==> config.mk <==
export PLATFORM = asap7
export DESIGN_NAME = unified_mem_arbiter
export DESIGN_NICKNAME = d
export VERILOG_FILES = /design/src/rtl/unified_mem_arbiter_pkg.sv /design/src/rtl/unified_mem_arbiter_rd_owner_pipe.sv /design/src/rtl/unified_mem_arbiter.sv
export SDC_FILE = /design/constraint.sdc
export NUM_CORES = 1
export LEC_CHECK = 0
export BUFFER_PORTS_ARGS = -buffer_cell BUFx2_ASAP7_75t_R
export CAP_MARGIN = 15
export CORE_MARGIN = 1
export CORE_UTILIZATION = 46
export CORNER = BC
export CTS_CLUSTER_DIAMETER = 8
export DETAILED_ROUTE_END_ITERATION = 8
export PLACE_DENSITY = 0.86
export SLEW_MARGIN = 20
export SYNTH_ARGS = -nofsm -noshare
export SYNTH_HDL_FRONTEND = slang
export SYNTH_SLANG_ARGS = --single-unit
==> constraint.sdc <==
# times in ps, capacitances in fF
create_clock -name clk_i -period 200 [get_ports clk_i]
set_clock_uncertainty 15 [all_clocks]
set_input_delay 10 -clock clk_i [delete_from_list [all_inputs] [get_ports clk_i]]
set_output_delay 10 -clock clk_i [all_outputs]
set_load 2 [all_outputs]
==> src/rtl/unified_mem_arbiter_pkg.sv <==
// Shared types and defaults for the unified IF/DM memory arbiter.
// The optional statistics counters are enabled with the MEM_ARB_STATS_EN macro.
package unified_mem_arbiter_pkg;

    localparam int ADDR_WIDTH_DEF = 8;
    localparam int DATA_WIDTH_DEF = 16;
    localparam int WAIT_CNT_WIDTH = 4;

    typedef enum logic {
        DM_PRIO    = 1'b0,
        IF_STARVED = 1'b1
    } arb_state_e;

    typedef struct packed {
        logic valid;
        logic is_dm;
    } owner_tag_t;

    // Saturating increment used by the IF starvation counter.
    function automatic logic [WAIT_CNT_WIDTH-1:0] sat_inc(
        input logic [WAIT_CNT_WIDTH-1:0] cnt,
        input logic [WAIT_CNT_WIDTH-1:0] limit
    );
        return (cnt < limit) ? cnt + 1'b1 : cnt;
    endfunction

endpackage

==> src/rtl/unified_mem_arbiter_rd_owner_pipe.sv <==
// Shift register carrying {valid, is_dm} owner tags alongside the memory read latency.
module rd_owner_pipe
    import unified_mem_arbiter_pkg::*;
#(
    parameter int RD_LATENCY = 1
) (
    input  logic       clk_i,
    input  logic       rst_i,
    input  owner_tag_t tag_in,
    output owner_tag_t tag_out,
    output logic       busy_o
);

    owner_tag_t stage [RD_LATENCY];

    always_ff @(posedge clk_i or negedge rst_i) begin
        if (!rst_i) begin
            for (int i = 0; i < RD_LATENCY; i++) begin
                stage[i] <= '0;
            end
        end else begin
            stage[0] <= tag_in;
            for (int i = 1; i < RD_LATENCY; i++) begin
                stage[i] <= stage[i-1];
            end
        end
    end

    always_comb begin
        busy_o = 1'b0;
        for (int i = 0; i < RD_LATENCY; i++) begin
            busy_o = busy_o | stage[i].valid;
        end
    end

    assign tag_out = stage[RD_LATENCY-1];

endmodule

==> src/rtl/unified_mem_arbiter.sv <==
// Arbitrates a single-port synchronous-read memory between IF and DM with DM priority
// and a starvation escape for IF. Define MEM_ARB_STATS_EN to add the statistics counters.
module unified_mem_arbiter
    import unified_mem_arbiter_pkg::*;
#(
    parameter int ADDR_WIDTH = ADDR_WIDTH_DEF,
    parameter int DATA_WIDTH = DATA_WIDTH_DEF,
    parameter int RD_LATENCY = 1,
    parameter int MAX_WAIT   = 4
) (
    input  logic                  clk_i,
    input  logic                  rst_i,
    input  logic                  if_req_i,
    input  logic [ADDR_WIDTH-1:0] if_addr_i,
    output logic                  if_gnt_o,
    output logic                  if_rvalid_o,
    output logic [DATA_WIDTH-1:0] if_rdata_o,
    output logic                  if_stall_o,
    input  logic                  dm_req_i,
    input  logic                  dm_we_i,
    input  logic [ADDR_WIDTH-1:0] dm_addr_i,
    input  logic [DATA_WIDTH-1:0] dm_wdata_i,
    output logic                  dm_gnt_o,
    output logic                  dm_rvalid_o,
    output logic [DATA_WIDTH-1:0] dm_rdata_o,
    output logic [ADDR_WIDTH-1:0] mem_addr_o,
    output logic                  mem_rd_o,
    output logic                  mem_wr_o,
    output logic [DATA_WIDTH-1:0] mem_wdata_o,
    input  logic [DATA_WIDTH-1:0] mem_rdata_i,
    output logic                  busy_o
`ifdef MEM_ARB_STATS_EN
    ,
    output logic [15:0]           stat_conflict_o,
    output logic [15:0]           stat_force_o
`endif
);

    localparam logic [WAIT_CNT_WIDTH-1:0] MAX_WAIT_C = WAIT_CNT_WIDTH'(MAX_WAIT);

    arb_state_e                state;
    logic [WAIT_CNT_WIDTH-1:0] wait_cnt;
    logic [WAIT_CNT_WIDTH-1:0] wait_cnt_nxt;
    logic                      if_gnt;
    logic                      dm_gnt;
    owner_tag_t                tag_in;
    owner_tag_t                tag_out;
    logic [DATA_WIDTH-1:0]     if_rdata_q;
    logic [DATA_WIDTH-1:0]     dm_rdata_q;

    // A starved IF wins over DM; otherwise DM has fixed priority. No grant while in reset.
    always_comb begin
        if_gnt = 1'b0;
        dm_gnt = 1'b0;
        if (rst_i) begin
            if (state == IF_STARVED && if_req_i) begin
                if_gnt = 1'b1;
            end else if (dm_req_i) begin
                dm_gnt = 1'b1;
            end else if (if_req_i) begin
                if_gnt = 1'b1;
            end
        end
    end

    always_comb begin
        wait_cnt_nxt = '0;
        if (if_req_i && !if_gnt) begin
            wait_cnt_nxt = sat_inc(wait_cnt, MAX_WAIT_C);
        end
    end

    // Leaving IF_STARVED without a grant only happens if IF withdraws its request.
    always_ff @(posedge clk_i or negedge rst_i) begin
        if (!rst_i) begin
            state    <= DM_PRIO;
            wait_cnt <= '0;
        end else begin
            wait_cnt <= wait_cnt_nxt;
            case (state)
                DM_PRIO: begin
                    if (wait_cnt_nxt == MAX_WAIT_C) begin
                        state <= IF_STARVED;
                    end
                end
                IF_STARVED: begin
                    if (if_gnt || !if_req_i) begin
                        state <= DM_PRIO;
                    end
                end
                default: state <= DM_PRIO;
            endcase
        end
    end

    always_comb begin
        mem_addr_o  = '0;
        mem_rd_o    = 1'b0;
        mem_wr_o    = 1'b0;
        mem_wdata_o = '0;
        if (dm_gnt) begin
            mem_addr_o  = dm_addr_i;
            mem_rd_o    = ~dm_we_i;
            mem_wr_o    = dm_we_i;
            mem_wdata_o = dm_wdata_i;
        end else if (if_gnt) begin
            mem_addr_o = if_addr_i;
            mem_rd_o   = 1'b1;
        end
    end

    assign if_gnt_o   = if_gnt;
    assign dm_gnt_o   = dm_gnt;
    assign if_stall_o = rst_i & if_req_i & ~if_gnt;

    assign tag_in.valid = mem_rd_o;
    assign tag_in.is_dm = dm_gnt;

    rd_owner_pipe #(
        .RD_LATENCY(RD_LATENCY)
    ) u_rd_owner_pipe (
        .clk_i  (clk_i),
        .rst_i  (rst_i),
        .tag_in (tag_in),
        .tag_out(tag_out),
        .busy_o (busy_o)
    );

    assign if_rvalid_o = tag_out.valid & ~tag_out.is_dm;
    assign dm_rvalid_o = tag_out.valid & tag_out.is_dm;

    // Returned data is forwarded in the rvalid cycle and held afterwards.
    always_ff @(posedge clk_i or negedge rst_i) begin
        if (!rst_i) begin
            if_rdata_q <= '0;
            dm_rdata_q <= '0;
        end else begin
            if (if_rvalid_o) begin
                if_rdata_q <= mem_rdata_i;
            end
            if (dm_rvalid_o) begin
                dm_rdata_q <= mem_rdata_i;
            end
        end
    end

    assign if_rdata_o = if_rvalid_o ? mem_rdata_i : if_rdata_q;
    assign dm_rdata_o = dm_rvalid_o ? mem_rdata_i : dm_rdata_q;

`ifdef MEM_ARB_STATS_EN
    always_ff @(posedge clk_i or negedge rst_i) begin
        if (!rst_i) begin
            stat_conflict_o <= '0;
            stat_force_o    <= '0;
        end else begin
            if (if_req_i && dm_req_i && stat_conflict_o != 16'hFFFF) begin
                stat_conflict_o <= stat_conflict_o + 16'd1;
            end
            if (if_gnt && state == IF_STARVED && stat_force_o != 16'hFFFF) begin
                stat_force_o <= stat_force_o + 16'd1;
            end
        end
    end
`endif

endmodule
==> qor.tcl <==
set qor(run_status) {finished with violations}
set qor(violations) {setup timing}
set qor(dominantRegCellSynth) {DFFASRHQNx1}
set qor(number_of_warnings_printed_during_yosys_synthesis) 1
set qor(insertion_delay_ps) 39
set qor(fin_hold_ws_ps) 6.396
set qor(hpwlAfterDp_um) 491
set qor(global_route.usage.total) 0.1054
set qor(synth_top_cell_by_area) {DFFASRHQNx1}
set qor(cts_inserted_buffers) 5
set qor(num_rows) 28
set qor(pwr_density_nw_per_um2) 20030
set qor(die_area_um2) 93.30
set qor(cellLeakagePower_nw) 24.92
set qor(layout.filler_cells) 267
set qor(routed_length_per_placed_instance_um) 1.757
set qor(routed_wl_um) 817
set qor(setup_tns_ps) -142.1
set qor(place.port_buffers) 116
set qor(multi_input_comb_area_um2) 11.36
set qor(h-tree-depth) 2
set qor(maxCapViolations) 0
set qor(worstSetupEndpointType) {output port}
set qor(viasPerCell) 5.789
set qor(layout_overhead_on_the_synthesized_area_pct) 70.50
set qor(synth_area_per_cell_um2) 0.1588
set qor(worst-endpoint-required_ps) 175
set qor(critical_path_peak_fanout) 7
set qor(synth.distinct_cells) 23
set qor(grt_first_pass_wirelength_mm) 1.203
set qor(placeableCoreArea_um2) 57.56
set qor(final_layout_size_suffix_gt1_frac) 0.6650
set qor(clock_tree.buffer_depth) 2
set qor(mappedNetlistArea_um2) 26.99
set qor(timing.hold.worst.class) {input port to flop}
set qor(synth.yosys.seq_area_share) 0.5478
set qor(final.min_clock_period_ps) 207.2
set qor(path_common_cell) {BUFx3}
set qor(crit_arrival_ps) 182
set qor(syn_inst) 170
set qor(grt_max_degree) 40
set qor(clkTransAtPathRegs_ps) 26
set qor(timing_hold_violations_final) 0
set qor(chipHeight_um) 9.659
set qor(routed-via-count) 2692
set qor(maxSlewHeadroom) 0.7089
set qor(async_flop_share) 1.000
set qor(post-route-worst-setup-slack_ps) -7.222
set qor(sequential_standard_cell_area_um2) 14.78
set qor(tritoncts) {built}
set qor(timing.reg2reg.setup_slack_ps) 10
set qor(post-route-period-util) 1.036
set qor(cp_top_family) {flip-flops}
set qor(final_antenna_net_count) 0
set qor(worstPathBufferInverterCount) 2
set qor(finish.cell_count_without_fillers) 465
set qor(cpPeakStageDelay_ps) 55
set qor(synth_top_cells_by_area) {DFFASRHQNx1, OA21x2, NAND2x1, AND2x2, AO22x1}
set qor(fin_nets) 461
set qor(antenna_cells) 0
set qor(gpl.final_weighted_congestion) 0.6026
set qor(via_count_of_the_first_global_routing_pass) 2613
set qor(drt_drc_violations_left) 0
set qor(rsz0062_at_grt) {true}
set qor(finalSetupViolCount) 40
set qor(die_width_um) 9.659
set qor(worst_setup_path_start_kind) {flop}
set qor(final_core_util) 0.7994
set qor(firstDrtPassIters) 4
set qor(irDropWorstVdd_mv) 5.023
set qor(slew_viol_final) 0
set qor(clock-root-buffer) {BUFx2}
set qor(floorplan.initialDensity) 0.4689
set qor(detailedRoute.firstIterationViolations) 50
set qor(ys_seq_elements) 39
set qor(clock_sinks) 39
set qor(placedCellCount) 374
set qor(crit_slowest_cell) {DFFASRHQNx1}
set qor(path_class) {flop to output port}
set qor(ioPinCount) 117
set qor(peak_freq_mhz) 4826
set qor(timing_worst_slew_pin_value_ps) 93.16
set qor(cp_cell_sequence) {BUFx3, OA211x2, AO21x1, BUFx3}
set qor(synth_top_area_frac) 0.5478
set qor(gr-total-overflow) 0
-- report_power, final --
group / switching, W / internal, W / leakage [nW]
clock network: 0.0000921 / 0.0000801 / 0.533
logic: 0.000170 / 0.000217 / 19.7
registers: 0.0000282 / 0.000334 / 4.65
total: 0.000290 / 0.000631 / 24.9
-- kinds of logic (layout without fill, tap and decap cells) --
group,after synthesis,after routing,synth area share
AND/OR/NAND/NOR,62,63,0.2037
XOR/XNOR,2,2,0.01243
AO/OA/AOI/OAI,46,48,0.1848
other,1,39,0.001621
flip-flops,39,39,0.5478
buffers and inverters,20,218,0.04970
-- layer usage --
layer  vias up  global-route usage  wire length [um]
M2        1408              0.1923               254
M1         994                   -                 -
M3         238              0.2228               404
M7           -                   0                 0
M5           0             0.03642                44
M4          52             0.06440               115
M6           0                   0                 0
-- final timing paths --
check | start | end | depth (start not counted)
worst max-delay path | state | mem_rd_o | 4
worst min-delay path | mem_rdata_i[2] | dm_rdata_q[2] | 5
worst max register to register | state | state | 6
worst min register to register | wait_cnt[2] | wait_cnt[2] | 1
max in group asynchronous | rst_i | dm_rdata_q[9] | 4
min in group asynchronous | rst_i | dm_rdata_q[14] | 4
-- layout by cell type, fill, tap and decap left out, drive strengths merged --
cell type / count
BUF: 209
DFFASRHQN: 39
TIEHI: 39
NAND2: 36
OA21: 32
AND2: 18
INV: 9
AO22: 8
OA211: 4
NOR2: 4
AO21: 2
AND3: 2
XNOR2: 2
OR2: 1
OR3: 1
AOI21: 1
AND4: 1
AO33: 1
-- worst min-delay path: stages --
cell    delay, ps
BUFx2          10
BUFx2          12
BUFx2          12
BUFx2          13
OA21x2         17
-- stage by stage --
| stage | setup WS, ps | power, W | area [um^2] |
|---|---|---|---|
| 6_report | -7.222 | 0.0009216 | 46.01 |
| 5_1_grt | -12.11 | 0.0009479 | 46.01 |
| 4_1_cts | -3.234 | 0.0009119 | 45.34 |
| 3_5_place_dp | 29.04 | 0.0006859 | 38.30 |
| 3_3_place_gp | 32.34 | 0.0006818 | 38.30 |
| 2_1_floorplan | 35.63 | 0.0005650 | 28.65 |
-- cell usage after synthesis (2+ instances only) --
cell         number
BUFx3             4
AO21x1            2
INVx1             8
BUFx2             6
NAND2x1          36
NOR2x1            4
AND2x2           17
OA211x2           2
DFFASRHQNx1      39
AO22x1            8
OA21x2           32
-- layout make-up --
type | count | share of cell area
Timing Repair Buffer | 201 | 0.3343
Sequential cell | 39 | 0.3213
Multi-Input combinational cell | 113 | 0.2468
Tie cell | 39 | 0.03707
Tap cell | 56 | 0.03549
Clock buffer | 8 | 0.01616
Inverter | 9 | 0.008872
-- state kept, by name (all words and copies together) (netlist names) --
| signal | count |
|---|---|
| state | 1 |
| dm_rdata_q | 16 |
| u_rd_owner_pipe.busy_o | 1 |
| if_rdata_q | 16 |
| u_rd_owner_pipe.tag_out | 1 |
| wait_cnt | 4 |
-- repair_timing --
action,4_1_cts,5_1_grt
setup endpoints to repair,55,53
cloned,3,3
hold endpoints to repair,78,5
pin swaps,9,5
hold buffers,73,1
gates resized for setup,13,9
setup buffers,3,0
Power figures use the tool's default switching activity.
